==> src/rtl/fifo_wr_arbiter.sv <==
// Round-robin, burst-based arbiter for the single write port of the async FIFO.
// NUM_REQ producers share wr_en_o/wr_data_o. A grant lasts up to MAX_BURST beats,
// or HF_BURST beats while half_full_i is high. No write is issued while full_i is high.
//
// Ports:
//   wr_clk_i       write-domain clock (same as the FIFO write side)
//   wr_rst_i       synchronous active-high reset
//   req_i          per-requester write request
//   req_data_i     requester i data in [i*DATA_WIDTH +: DATA_WIDTH]
//   gnt_o          one-hot beat-accept strobe (slice i written this cycle)
//   wr_en_o        FIFO write enable
//   wr_data_o      FIFO write data
//   full_i         FIFO full flag
//   half_full_i    FIFO half-full flag
//   owner_o        index of the current burst owner
//   owner_valid_o  a burst is in progress
module fifo_wr_arbiter #(
  parameter int unsigned NUM_REQ    = 4,
  parameter int unsigned DATA_WIDTH = 32,
  parameter int unsigned MAX_BURST  = 8,
  parameter int unsigned HF_BURST   = 2,
  localparam int unsigned OwnerW    = (NUM_REQ > 1) ? $clog2(NUM_REQ) : 1
) (
  input  logic                            wr_clk_i,
  input  logic                            wr_rst_i,
  input  logic [NUM_REQ-1:0]              req_i,
  input  logic [NUM_REQ*DATA_WIDTH-1:0]   req_data_i,
  output logic [NUM_REQ-1:0]              gnt_o,
  output logic                            wr_en_o,
  output logic [DATA_WIDTH-1:0]           wr_data_o,
  input  logic                            full_i,
  input  logic                            half_full_i,
  output logic [OwnerW-1:0]               owner_o,
  output logic                            owner_valid_o
);

  localparam int unsigned CntW = $clog2(MAX_BURST + 1);

  localparam logic [0:0] StIdle  = 1'b0;
  localparam logic [0:0] StBurst = 1'b1;

  logic [0:0]        state_q, state_d;
  logic [OwnerW-1:0] owner_q, owner_d;
  logic [OwnerW-1:0] last_q, last_d;
  logic [CntW-1:0]   cnt_q, cnt_d;

  logic [CntW-1:0]   limit;
  logic [CntW:0]     cnt_inc;
  logic [OwnerW-1:0] winner;
  logic              win_vld;
  logic              wr_en;
  logic              burst_end;

  // Limit is re-evaluated every cycle so a rising half_full shortens a running burst.
  assign limit   = half_full_i ? CntW'(HF_BURST) : CntW'(MAX_BURST);
  assign cnt_inc = {1'b0, cnt_q} + {{CntW{1'b0}}, 1'b1};

  // Round-robin scan starting just after the previous owner, wrapping around.
  always_comb begin
    int unsigned idx;
    logic [OwnerW-1:0] idx_w;
    winner  = '0;
    win_vld = 1'b0;
    idx     = 0;
    idx_w   = '0;
    for (int unsigned k = 1; k <= NUM_REQ; k++) begin
      idx   = (32'(last_q) + k) % NUM_REQ;
      idx_w = OwnerW'(idx);
      if (!win_vld && req_i[idx_w]) begin
        winner  = idx_w;
        win_vld = 1'b1;
      end
    end
  end

  // Outputs are gated by reset so nothing is written on a reset cycle.
  assign wr_en = ~wr_rst_i & (state_q == StBurst) & req_i[owner_q] & ~full_i & (cnt_q < limit);

  always_comb begin
    wr_data_o = '0;
    for (int unsigned i = 0; i < NUM_REQ; i++) begin
      if (wr_en && (owner_q == OwnerW'(i))) begin
        wr_data_o = req_data_i[i*DATA_WIDTH +: DATA_WIDTH];
      end
    end
  end

  assign gnt_o         = NUM_REQ'(wr_en) << owner_q;
  assign wr_en_o       = wr_en;
  assign owner_o       = owner_q;
  assign owner_valid_o = ~wr_rst_i & (state_q == StBurst);

  // Withdrawal, limit reached by this beat, or limit already exceeded after half_full rose.
  assign burst_end = ~req_i[owner_q]
                   | (wr_en & (cnt_inc >= {1'b0, limit}))
                   | (cnt_q >= limit);

  always_comb begin
    state_d = state_q;
    owner_d = owner_q;
    last_d  = last_q;
    cnt_d   = cnt_q;
    case (state_q)
      StIdle: begin
        if (win_vld) begin
          state_d = StBurst;
          owner_d = winner;
          cnt_d   = '0;
        end
      end
      StBurst: begin
        if (wr_en) begin
          cnt_d = cnt_inc[CntW-1:0];
        end
        if (burst_end) begin
          state_d = StIdle;
          last_d  = owner_q;
          cnt_d   = '0;
        end
      end
      default: state_d = StIdle;
    endcase
  end

  always_ff @(posedge wr_clk_i) begin
    if (wr_rst_i) begin
      state_q <= StIdle;
      owner_q <= '0;
      last_q  <= OwnerW'(NUM_REQ - 1);
      cnt_q   <= '0;
    end else begin
      state_q <= state_d;
      owner_q <= owner_d;
      last_q  <= last_d;
      cnt_q   <= cnt_d;
    end
  end

endmodule

==> config.mk <==
export PLATFORM = asap7
export DESIGN_NAME = fifo_wr_arbiter
export DESIGN_NICKNAME = d
export VERILOG_FILES = /design/src/rtl/fifo_wr_arbiter.sv
export SDC_FILE = /design/constraint.sdc
export NUM_CORES = 1
export LEC_CHECK = 0
export ABC_AREA = 1
export BUFFER_PORTS_ARGS = -buffer_cell BUFx2_ASAP7_75t_R
export CAP_MARGIN = 20
export CELL_PAD_IN_SITES_DETAIL_PLACEMENT = 1
export CELL_PAD_IN_SITES_GLOBAL_PLACEMENT = 1
export CORE_ASPECT_RATIO = 2
export CORE_MARGIN = 3
export CORE_UTILIZATION = 32
export CORNER = TC
export CTS_BUF_LIST = BUFx4_ASAP7_75t_R BUFx8_ASAP7_75t_R
export DETAILED_ROUTE_END_ITERATION = 12
export GPL_ROUTABILITY_DRIVEN = 0
export PLACE_DENSITY_LB_ADDON = 0.05
export SYNTH_ARGS = -nofsm -noshare
export SYNTH_HDL_FRONTEND = slang
export SYNTH_SLANG_ARGS = --single-unit
==> constraint.sdc <==
# times in ps, capacitances in fF
create_clock -name wr_clk_i -period 357 [get_ports wr_clk_i]
set_input_delay 53.55 -clock wr_clk_i [delete_from_list [all_inputs] [get_ports wr_clk_i]]
set_output_delay 53.55 -clock wr_clk_i [all_outputs]
set_load 1 [all_outputs]
After elaboration in Yosys (flattened, before gate mapping)
Index checks and enable logic that the tools add are counted.
- register bits after elaboration: 9
- bits of input ports: 136
- output and inout bits: 40
- word-level logic and storage cells: 78
- add/sub/neg operators: 5
- magnitude comparators: 8
- eq/ne operators: 5
- shift-type cells: 1
- muxes and demuxes: 30
- bitwise operators: 11
- reductions and logical operators: 14
- operators by type and width (cell ; number):
    2-to-1 mux 32 bit ; 4
    2-to-1 mux 4 bit ; 4
    less-than comparator 2 x 3 -> 1 bit (second input constant) ; 5
    2-to-1 mux 1 bit ; 11
    binary-select mux 1 bit (select 2 bit) ; 5
    2-to-1 mux 2 bit ; 4
    case mux 4 bit (2 select lines) ; 1
    logical AND 1 bit ; 7
    AND reduction 2 bit ; 3
    adder 4 x 1 -> 5 bit (second input constant) ; 1
    AND 1 bit ; 5
    greater-or-equal comparator 5 x 4 -> 1 bit ; 1
    adder 2 x 1 -> 2 bit (second input constant) ; 2
    adder 2 bit (second input constant) ; 2
    equality test 2 bit (second input constant) ; 2
    greater-or-equal comparator 4 bit ; 1
    less-than comparator 4 bit ; 1
    inverter 1 bit ; 4
    << shifter 1 x 2 -> 4 bit ; 1
    zero test 1 bit ; 3
    inequality test 3 x 1 -> 1 bit (second input constant) ; 1
    equality test 2 x 1 -> 1 bit (second input constant) ; 1
    zero test 2 bit ; 1
    inequality test 2 bit (second input constant) ; 1
    other kinds (2) ; 3

Longest topological paths before layout
Gate-level depths: netlist of run 1.
- word-level depth: 15
- depth in mapped cells: 10
- mapped depth without buffers: 9

Worst setup path before layout of run 1
OpenSTA, ideal clock, no wires.
- path type: register to output
- start: register cnt_q[1]
- end: output port wr_data_o[14]
- arrival: 268.4 ps
- required time: 303.4 ps
- path slack: 35.1 ps
- cell stages (with the launch flop): 10
- path buffers: 2
- cell sequence: DFFHQNx1 NAND2x1 AOI21x1 INVx1 AOI21x1 AND3x1 BUFx6f BUFx12f AOI22x1 NAND2x2
- cells in the longest elaborated chain, start to end: 7
- elaborated cells between the ends (all ways): 10
- classes of those cells: 1 x order compare; 4 x mux; 1 x bitwise; 4 x reduce/logical
- RTL lines (what ; line ; RTL):
    from (decl) ; 45 ; logic [CntW-1:0] cnt_q, cnt_d;
    from (signal assigned) ; 135 ; cnt_q <= cnt_d;
    less-than comparator 4 bit (*) ; 77 ; assign wr_en = ~wr_rst_i & (state_q == StBurst) & req_i[owner_q] & ~full_i & (cnt_q < limit);
    AND 1 bit (*) ; 77 ;
    logical AND 1 bit ; 82 ; if (wr_en && (owner_q == OwnerW'(i))) begin
    2-to-1 mux 32 bit (3 in series) ; 82 ;
    2-to-1 mux 32 bit (*) ; 82 ;
    to (decl) ; 30 ; output logic [DATA_WIDTH-1:0] wr_data_o,
Every way passes the cells marked *; elsewhere a longest branch is shown, timed or not.

Worst setup path after layout of run 1
- start: register owner_q[0], in the netlist owner_o[0]
- end: output port wr_data_o[7]
- cells in the longest elaborated chain, start to end: 10
- elaborated cells between the ends (all ways): 17
- classes of those cells: 3 x eq/ne; 6 x mux; 3 x bitwise; 5 x reduce/logical
- RTL lines (what ; line ; RTL):
    from (decl) ; 43 ; logic [OwnerW-1:0] owner_q, owner_d;
    from (signal assigned) ; 133 ; owner_q <= owner_d;
    binary-select mux 1 bit (select 2 bit) ; 77 ;
    2-to-1 mux 1 bit (implied by the code) ; 77 ;
    AND 1 bit (3 in series) ; 77 ;
    logical AND 1 bit ; 82 ;
    2-to-1 mux 32 bit (3 in series) ; 82 ;
    2-to-1 mux 32 bit (*) ; 82 ;
Every way passes the cells marked *; elsewhere a longest branch is shown, timed or not. The select of a mux whose other input is x is not followed.

==> results of run 1 <==
-- registers in the layout, indices dropped and copies added, names as in the netlist --
register and cells:
owner_o 2, state_q 1, cnt_q 4, last_q 2
-- final timing paths --
| check | startpoint | cells past startpoint | slack [ps] | endpoint |
|---|---|---|---|---|
| max reg2reg | owner_o[0] | 11 | 49 | cnt_q[2] |
| min reg2reg | cnt_q[3] | 2 | 67 | cnt_q[3] |
| max | owner_o[0] | 11 | -28 | wr_data_o[7] |
| min | wr_rst_i | 2 | 27 | cnt_q[1] |
-- power by group through the flow --
stage                     sequential, mW  combinational [mW]  clock, mW
after global placement            0.0613               0.245          0
after global routing              0.0618               0.279     0.0326
after CTS                         0.0612               0.266     0.0312
after detailed placement          0.0616               0.246          0
final                             0.0608               0.266     0.0311
after floorplan                   0.0516               0.204          0
-- cell type report --
cell class / instances / share of cell area
Tap cell: 102 / 0.0599
Sequential cell: 9 / 0.0532
Timing Repair Buffer: 205 / 0.354
Inverter: 29 / 0.0364
Multi-Input combinational cell: 192 / 0.488
Clock buffer: 4 / 0.00823
-- logic make-up after synthesis --
kind of cell	synth area share
compound gates	0.409
xor+xnor	0.0201
buf+inv	0.170
flops	0.0821
simple gates	0.319
-- what timing repair did --
item	4_1_cts	5_1_grt
gates resized for setup	47	26
pin swaps	30	26
gates cloned	7	1
setup buffers	6	0
hold endpoints to repair	0	0
endpoints found under the setup margin	36	35
-- placed cells by master, fill, tap and decap left out, types with 5 or more instances in the layout --
master,instances
NAND2x1,26
AOI22x1,62
BUFx12f,5
BUFx3,42
BUFx2,144
NAND2x2,30
BUFx6f,12
AO21x1,5
DFFHQNx1,8
NOR2x1,16
OAI21x1,12
INVx1,21
AOI21x1,18
NAND3x1,6
INVx2,5
-- synth_stat cells (4+ instances only) --
cell type / instances / area [um^2]
AOI22x1: 62 / 9.04
NAND2x2: 30 / 4.37
NAND2x1: 26 / 2.27
INVx1: 21 / 0.919
AOI21x1: 18 / 2.10
NOR2x1: 16 / 1.40
OAI21x1: 12 / 1.40
DFFHQNx1: 9 / 2.62
BUFx6f: 8 / 1.17
BUFx12f: 7 / 1.84
INVx2: 7 / 0.408
NAND3x1: 7 / 1.12
AO21x1: 5 / 0.437
AND2x2: 4 / 0.350
AND3x1: 4 / 0.350
-- critical path: cells and delay by family (launching register included) --
| family | cells | cell delay (ps) |
|---|---|---|
| flip-flops | 1 | 79 |
| AO/OA/AOI/OAI | 3 | 54 |
| AND/OR/NAND/NOR | 3 | 51 |
| buffers and inverters | 5 | 95 |
-- routing by layer --
layer,up-vias,track usage,share of wire
M7,-,0,0
M6,2,0,0
M5,4,0.0519,0.13
M4,107,0.0356,0.14
M3,241,0.121,0.43
M2,1641,0.113,0.29
M1,1250,-,-
==> run summary, run 1 <==
Port Buffers -> 175
Critical Path AT -> 332 ps
Avg WL per Cell -> 2.78 um
fraction of registers with async set/reset -> 0
max_cap viols -> 0
Sw Share -> 0.484
register bit total from synthesis -> 9
Worst Tran Pin Value -> 109 ps
Register Area -> 2.64 um^2
M4 wire length -> 213 um
clock network power share -> 0.087
Die Width -> 13.1 um
DRC Markers -> 0
M2 WL -> 442 um
Vias/cell -> 6.00
Core Util, Final -> 0.513
Final Cell Area -> 49.6 um^2
RSZ-0062 raised after global routing -> yes
Antenna Cells -> 0
Comb power frac -> 0.743
Place WS -> 3.38 ps
vias in the first global route -> 3236
initial DRC count -> 73
status -> finished with violations
final net count -> 576
Flop pwr share -> 0.170
Psw -> 0.173 mW
Post-Syn Area -> 32.0 um^2
crit-path max FO -> 8
HPWL Detailed -> 1300 um
CTS Root Cell -> BUFx4
worst skew pair latency -> 48 ps
CORE AREA -> 96.7 um^2
Synth Net Count -> 386
highest ir drop seen on vdd -> 1430 uV
Int Pwr -> 0.184 mW
total gr overflow -> 0
dpl cells -> 523
PwrDens -> 7200 nW/um^2
Avg Cell Area, Syn -> 0.128 um^2
CTS max path bufs -> 2
first-pass GRT wire length -> 2050 um
Hold Slack -> 26.9 ps
Worst-path clk slew -> 15 ps
M3 wire len -> 642 um
Crit Path Class -> flop to output pin
total chip power -> 0.357 mW
via count -> 3245
share of layout cells above drive strength 1 -> 0.592
Initial Util -> 0.331
slew margin rel. -> 0.660
CTS Buf Count -> 3
CP cell instances -> NAND2x2, INVx2, OAI21x1, AOI21x1, BUFx6f, NAND3x2, INVx4, BUFx12f, AOI22x1, NAND2x2, BUFx3
Area after DPL -> 45.8 um^2
drt first pass iters -> 2
failing checks -> negative setup slack
die height -> 20.1 um
final worst slack -> -28.2 ps
Crit-path slowest cell -> DFFHQNx2
CTS tree -> built
sequential area share after synthesis -> 0.0821
leakage -> 55.8 nW
die area -> 263 um^2
IO Pins -> 176
Area Overhead vs Synth -> 55.2%
row count -> 51
Max Transition Viols Final -> 0
fillcell total -> 752
cell count after synthesis -> 250
Main synth FF type -> DFFHQNx1
worst hold-check path type -> primary input to flop
CP Data Required Time -> 303 ps
post-route setup TNS -> -795 ps
synth warn -> 1
Final Skew -> 1.69 ps
Final setup viols -> 33
final hold violations -> 0
hold-fix buffer count after cts -> 0
ANT nets after route -> 0
slowest stage delay, CP -> 79 ps
Tcrit/Tclk final -> 1.08
fmax -> 2600 MHz
Global Route Usage Sum -> 0.0651
H-tree depth -> 1
fin crit period -> 385 ps
area of the multi-input gates -> 24.2 um^2
non-filler instance count after layout -> 541
Clock Sinks -> 9
Synth cell types -> 25
largest net degree at the start of global routing -> 26
endpoint class of the critical path -> output pin
DRT Wirelength -> 1500 um
Startpoint Class -> flop
most frequent CP cell -> NAND2x2
Power figures use the tool's default switching activity.
==> run 2: changes to the inputs <==
Settings changed: RECOVER_POWER from default to 100.
==> run summary, run 2 (synthesized netlist as in run 1, its figures left out) <==
status -> finished with violations (unchanged)
failing checks -> negative setup slack (unchanged)
Final Skew -> 1.69 ps (unchanged)
worst reg2reg endpoint -> cnt_q[0] (was cnt_q[2])
die height -> 20.1 um (unchanged)
Vias/cell -> 6.00 (unchanged)
DRC Markers -> 0 (unchanged)
die area -> 263 um^2 (unchanged)
most frequent cells in the layout -> BUFx2 (146), AOI22x1 (62), BUFx3 (40) (was BUFx2 (144), AOI22x1 (62), BUFx3 (42))
hold-fix buffer count after cts -> 0 (unchanged)
row count -> 51 (unchanged)
fin crit period -> 385 ps (about the same)
PwrDens -> 7180 nW/um^2 (was 7200 nW/um^2)
worst skew pair latency -> 48 ps (about the same)
highest ir drop seen on vdd -> 1430 uV (about the same)
Int Pwr -> 0.183 mW (was 0.184 mW)
Psw -> 0.173 mW (about the same)
most frequent CP cell -> NAND2x2 (unchanged)
CORE AREA -> 96.7 um^2 (unchanged)
CP Data Required Time -> 303 ps (about the same)
leading cell type in the layout, fill and taps excluded -> BUFx2 (unchanged)
total gr overflow -> 0 (unchanged)
Area after DPL -> 45.8 um^2 (unchanged)
Reg2Reg Launch Point -> last_q[0] (was owner_o[0])
final worst slack -> -28.2 ps (about the same)
Global Route Usage Sum -> 0.0651 (unchanged)
CTS max path bufs -> 2 (unchanged)
final hold violations -> 0 (unchanged)
first-pass GRT wire length -> 2050 um (unchanged)
Die Width -> 13.1 um (unchanged)
Register Area -> 2.64 um^2 (unchanged)
Worst Tran Pin Value -> 108 ps (was 109 ps)
Critical Path AT -> 332 ps (about the same)
max_cap viols -> 0 (unchanged)
FF-to-FF setup slack -> 39 ps (was 49 ps)
largest net degree at the start of global routing -> 26 (unchanged)
DRT Wirelength -> 1500 um (unchanged)
CP cell instances -> NAND2x2, INVx2, OAI21x1, AOI21x1, BUFx6f, NAND3x2, INVx4, BUFx12f, AOI22x1, NAND2x2, BUFx3 (unchanged)
crit path from -> owner_o[0] (unchanged)
crit-path max FO -> 8 (unchanged)
Crit-path slowest cell -> DFFHQNx2 (unchanged)
Largest register FFs -> 4 (unchanged)
drt first pass iters -> 2 (unchanged)
dpl cells -> 523 (unchanged)
Antenna Cells -> 0 (unchanged)
Area Overhead vs Synth -> 55.0% (was 55.2%)
Flop pwr share -> 0.171 (was 0.170)
share of layout cells above drive strength 1 -> 0.590 (was 0.592)
Max Transition Viols Final -> 0 (unchanged)
cells on worst reg2reg path -> 8 (was 11)
Crit Path Class -> flop to output pin (unchanged)
CTS Root Cell -> BUFx4 (unchanged)
Final setup viols -> 33 (unchanged)
Comb power frac -> 0.742 (was 0.743)
CTS tree -> built (unchanged)
CTS Buf Count -> 3 (unchanged)
final net count -> 576 (unchanged)
Startpoint Class -> flop (unchanged)
HPWL Detailed -> 1300 um (unchanged)
initial DRC count -> 73 (unchanged)
IO Pins -> 176 (unchanged)
Worst-path clk slew -> 15 ps (about the same)
area of the multi-input gates -> 24.2 um^2 (unchanged)
Largest Register -> cnt_q (unchanged)
Hold Slack -> 26.9 ps (unchanged)
CP Capture Point -> wr_data_o[7] (unchanged)
slowest stage delay, CP -> 79 ps (about the same)
via count -> 3245 (unchanged)
fmax -> 2600 MHz (unchanged)
non-filler instance count after layout -> 541 (unchanged)
vias in the first global route -> 3236 (unchanged)
post-route setup TNS -> -795 ps (about the same)
Clock Sinks -> 9 (unchanged)
Avg WL per Cell -> 2.78 um (unchanged)
endpoint class of the critical path -> output pin (unchanged)
Initial Util -> 0.331 (unchanged)
leakage -> 55.6 nW (was 55.8 nW)
worst hold-check path type -> primary input to flop (unchanged)
Port Buffers -> 175 (unchanged)
ANT nets after route -> 0 (unchanged)
Final Cell Area -> 49.6 um^2 (about the same)
RSZ-0062 raised after global routing -> yes (unchanged)
slew margin rel. -> 0.662 (was 0.660)
clock network power share -> 0.087 (about the same)
Sw Share -> 0.486 (was 0.484)
Tcrit/Tclk final -> 1.08 (about the same)
H-tree depth -> 1 (unchanged)
fillcell total -> 754 (was 752)
[run 2: changes by cell type in the layout (fill, tap and decap cells not counted)]
cell / before / now
BUFx2: 144 / 146
BUFx3: 42 / 40
INVx2: 5 / 4
INVx1: 21 / 22
[run 2: timing repair]
| item | 4_1_cts | 5_1_grt |
|---|---|---|
| resized for setup | 47 | 26 |
| gates cloned | 7 | 1 |
| pin swaps | 30 | 26 |
| setup endpoints to repair | 36 | 35 |
| setup buffers | 6 | 0 |
[run 2: routing by layer]
| layer | track usage | vias up | routed length, um |
|---|---|---|---|
| M6 | 0 | 2 | 0 |
| M2 | 0.113 | 1641 | 442 |
| M1 | - | 1250 | - |
| M5 | 0.0519 | 4 | 202 |
| M7 | 0 | - | 0 |
| M4 | 0.0356 | 107 | 213 |
| M3 | 0.121 | 241 | 642 |
[run 2: cell type report]
cell class / instances / area share
clock buffer: 4 / 0.00824
inverter: 29 / 0.0362
multi-input combinational: 192 / 0.489
sequential: 9 / 0.0532
tap: 102 / 0.0600
timing repair buffer: 205 / 0.354
[run 2: per-stage QoR]
stage	util	power [mW]	worst slack (ps)
final	0.513	0.356	-28.2
after global routing	0.513	0.372	-39.4
after CTS	0.504	0.358	-28.3
after detailed placement	0.474	0.308	3.38
after global placement	0.474	0.306	8.88
after floorplan	-	0.255	35.1
[run 2: how the worst min path moves through the flow]
stage | startpoint | end | slack [ps] | depth (start not counted)
2_1_floorplan | cnt_q[3] | cnt_q[3] | 63 | 2
3_3_place_gp | cnt_q[3] | cnt_q[3] | 68 | 2
3_5_place_dp | cnt_q[3] | cnt_q[3] | 68 | 2
4_1_cts | wr_rst_i | cnt_q[1] | 26 | 2
5_1_grt | wr_rst_i | cnt_q[2] | 29 | 2
6_report | wr_rst_i | cnt_q[1] | 27 | 2
[run 2: power by group through the flow]
stage	clock (mW)	sequential (mW)	combinational, mW
floorplan	0	0.0516	0.204
global placement	0	0.0613	0.245
finish	0.0311	0.0607	0.264
CTS	0.0312	0.0612	0.266
detailed placement	0	0.0616	0.246
global route	0.0326	0.0618	0.277
[run 2: critical path: cells and delay by family, from the launching register on]
kind            cells  cell delay [ps]
compound gates      3               54
buf+inv             5               95
flops               1               79
simple gates        3               51
==> run 3: changes to the inputs <==
Settings changed: ABC_AREA 1 to default, CORE_UTILIZATION 32 to 27, SLEW_MARGIN from default to 20.
==> run summary, run 3 <==
fin crit period -> 399 ps (was 385 ps)
adder-cell share of the synthesized area -> 0 (unchanged)
CP cell instances -> AND2x2, AO211x2, AND3x4, AND4x2, BUFx6f, AO222x2, AO21x2, BUFx3 (was NAND2x2, INVx2, OAI21x1, AOI21x1, BUFx6f, NAND3x2, INVx4, BUFx12f, AOI22x1, NAND2x2, BUFx3)
final worst slack -> -42.1 ps (was -28.2 ps)
Die Width -> 12.5 um (was 13.1 um)
leakage -> 46.1 nW (was 55.6 nW)
via count -> 3119 (was 3245)
die area -> 237 um^2 (was 263 um^2)
total gr overflow -> 0 (unchanged)
register bit total from synthesis -> 9 (unchanged)
worst skew pair latency -> 47 ps (was 48 ps)
Comb power frac -> 0.559 (was 0.742)
synth warn -> 1 (unchanged)
CORE AREA -> 81.5 um^2 (was 96.7 um^2)
total chip power -> 0.153 mW (was 0.356 mW)
cells on worst reg2reg path -> 6 (was 8)
Int Pwr -> 0.105 mW (was 0.183 mW)
XOR/XNOR share of the synthesized area -> 0 (was 0.0201)
row count -> 47 (was 51)
Reg2Reg Launch Point -> state_q (was last_q[0])
dominant cell type by area after synthesis -> AO222x2 (was AOI22x1)
HPWL Detailed -> 1250 um (was 1300 um)
Worst-path clk slew -> 14 ps (was 15 ps)
final hold violations -> 0 (unchanged)
leading cell types by count after synthesis -> AO222x2 (30), AO21x2 (28), INVx1 (15), AO21x1 (11), OR3x1 (10) (was AOI22x1 (62), NAND2x2 (30), NAND2x1 (26), INVx1 (21), AOI21x1 (18))
drt first pass iters -> 3 (was 2)
Final setup viols -> 33 (unchanged)
Largest register FFs -> 4 (unchanged)
Initial Util -> 0.279 (was 0.331)
most frequent cells in the layout -> BUFx2 (144), BUFx3 (45), AO222x2 (30) (was BUFx2 (146), AOI22x1 (62), BUFx3 (40))
largest net degree at the start of global routing -> 20 (was 26)
CP Data Required Time -> 303 ps (about the same)
vias in the first global route -> 3025 (was 3236)
Avg Cell Area, Syn -> 0.124 um^2 (was 0.128 um^2)
crit-path max FO -> 13 (was 8)
Crit-path slowest cell -> DFFHQNx1 (was DFFHQNx2)
post-synthesis simple-gate area fraction -> 0.188 (was 0.319)
Final Skew -> 1.23 ps (was 1.69 ps)
Final Cell Area -> 40.4 um^2 (was 49.6 um^2)
FF-to-FF setup slack -> 63 ps (was 39 ps)
Worst Tran Pin Value -> 75.2 ps (was 108 ps)
Area after DPL -> 37.8 um^2 (was 45.8 um^2)
Main synth FF type -> DFFHQNx1 (unchanged)
most common cell in the netlist -> AO222x2 (was AOI22x1)
max_cap viols -> 0 (unchanged)
dpl cells -> 453 (was 523)
status -> finished with violations (unchanged)
initial DRC count -> 100 (was 73)
worst reg2reg endpoint -> cnt_q[1] (was cnt_q[0])
Synth cell types -> 34 (was 25)
Tcrit/Tclk final -> 1.12 (was 1.08)
clock network power share -> 0.201 (was 0.087)
CTS Root Cell -> BUFx4 (unchanged)
non-filler instance count after layout -> 468 (was 541)
Global Route Usage Sum -> 0.0689 (was 0.0651)
share of layout cells above drive strength 1 -> 0.786 (was 0.590)
Core Util, Final -> 0.495 (was 0.513)
fmax -> 2510 MHz (was 2600 MHz)
first-pass GRT wire length -> 1950 um (was 2050 um)
Hold Slack -> 47.2 ps (was 26.9 ps)
H-tree depth -> 1 (unchanged)
final net count -> 511 (was 576)
sequential area share after synthesis -> 0.115 (was 0.0821)
Crit Path Class -> flop to output pin (unchanged)
CTS tree -> built (unchanged)
largest family of logic cells by synthesized area -> compound AO/OA/AOI/OAI gates (unchanged)
Avg WL per Cell -> 3.13 um (was 2.78 um)
leading cell type in the layout, fill and taps excluded -> BUFx2 (unchanged)
DRT Wirelength -> 1470 um (was 1500 um)
post-route setup TNS -> -1240 ps (was -795 ps)
Post-Syn Area -> 22.7 um^2 (was 32.0 um^2)
highest ir drop seen on vdd -> 773 uV (was 1430 uV)
cell count after synthesis -> 184 (was 250)
Flop pwr share -> 0.240 (was 0.171)
Max Transition Viols Final -> 0 (unchanged)
Place WS -> 4.76 ps (was 3.38 ps)
PwrDens -> 3780 nW/um^2 (was 7180 nW/um^2)
Synth Net Count -> 320 (was 386)
slew margin rel. -> 0.765 (was 0.662)
RSZ-0062 raised after global routing -> yes (unchanged)
ANT nets after route -> 0 (unchanged)
Port Buffers -> 175 (unchanged)
post-synth top area share -> 0.231 (was 0.283)
Clock Sinks -> 9 (unchanged)
Startpoint Class -> flop (unchanged)
crit path from -> owner_o[0] (unchanged)
CTS Buf Count -> 3 (unchanged)
Area Overhead vs Synth -> 77.5% (was 55.0%)
Critical Path AT -> 346 ps (was 332 ps)
CP Capture Point -> wr_data_o[28] (was wr_data_o[7])
hold-fix buffer count after cts -> 0 (unchanged)
slowest stage delay, CP -> 68 ps (was 79 ps)
IO Pins -> 176 (unchanged)
DRC Markers -> 0 (unchanged)
post-synthesis compound-gate area fraction -> 0.563 (was 0.409)
Vias/cell -> 6.66 (was 6.00)
Sw Share -> 0.315 (was 0.486)
endpoint class of the critical path -> output pin (unchanged)
fraction of registers with async set/reset -> 0 (unchanged)
CTS max path bufs -> 2 (unchanged)
worst hold-check path type -> primary input to flop (unchanged)
top post-synthesis cells by area -> AO222x2 (23%), AO21x2 (13%), DFFHQNx1 (12%) (was AOI22x1 (28%), NAND2x2 (14%), DFFHQNx1 (8.2%))
fillcell total -> 660 (was 754)
die height -> 19.0 um (was 20.1 um)
Largest Register -> cnt_q (unchanged)
Psw -> 0.0482 mW (was 0.173 mW)
Antenna Cells -> 0 (unchanged)
failing checks -> negative setup slack (unchanged)
## run 3: cell types whose count changed in the layout (fill, tap and decap cells not counted), sizes merged, moves of 10 or more
cell   previous run  this run
AOI22            62         0
NAND2            56         3
AO21              5        39
AO222             0        30
INV              28        17
OAI21            12         1
AOI21            18         8
NOR2             16         6
## run 3: cell type report
cell class / count / area (um^2) / area share
clock buffer: 4 / 0.408 / 0.0101
inverter: 17 / 0.846 / 0.0209
multi-input combinational: 141 / 17.3 / 0.428
sequential: 9 / 2.62 / 0.0650
tap: 94 / 2.74 / 0.0679
timing repair buffer: 203 / 16.5 / 0.408
## run 3: logic make-up (layout without fill, tap and decap cells)
logic type | count (synthesis) | in the layout
compound gates | 97 | 97
buf+inv | 34 | 224
flops | 9 | 9
simple gates | 44 | 44
## run 3: power by group through the flow
stage	registers [mW]	clock network [mW]	logic, mW
2_1_floorplan	0.0363	0	0.0439
3_3_place_gp	0.0376	0	0.0788
3_5_place_dp	0.0376	0	0.0793
4_1_cts	0.0367	0.0311	0.0838
5_1_grt	0.0368	0.0322	0.0894
6_report	0.0366	0.0308	0.0854
## run 3: per-layer routing
| metal | GRT usage | wire length (um) | vias up |
|---|---|---|---|
| M7 | 0 | 0 | - |
| M6 | 0 | 0 | 0 |
| M5 | 0.0510 | 192 | 0 |
| M4 | 0.0409 | 194 | 114 |
| M3 | 0.135 | 651 | 250 |
| M2 | 0.112 | 427 | 1613 |
| M1 | - | - | 1142 |
## run 3: worst max-delay path, delay by kind of cell, from the launching register on
family | cells | cell delay, ps
AOI/OAI and AO/OA | 3 | 95
and+or+nand+nor | 3 | 89
DFF | 1 | 68
buffers and inverters | 2 | 44
## run 3: worst min-delay path by stage
stage / endpoint / from / slack (ps) / depth (start not counted)
CTS: cnt_q[2] / wr_rst_i / 46 / 3
floorplan: cnt_q[2] / cnt_q[2] / 72 / 2
detailed placement: owner_o[1] / last_q[1] / 80 / 2
global placement: owner_o[1] / last_q[1] / 81 / 2
finish: cnt_q[2] / wr_rst_i / 47 / 3
global route: cnt_q[2] / wr_rst_i / 47 / 3
## run 3: repair_timing
item,in CTS,in global routing
endpoints found under the setup margin,35,35
gates resized for setup,37,17
pin swaps,2,4
setup buffers,3,2
gates cloned,3,3
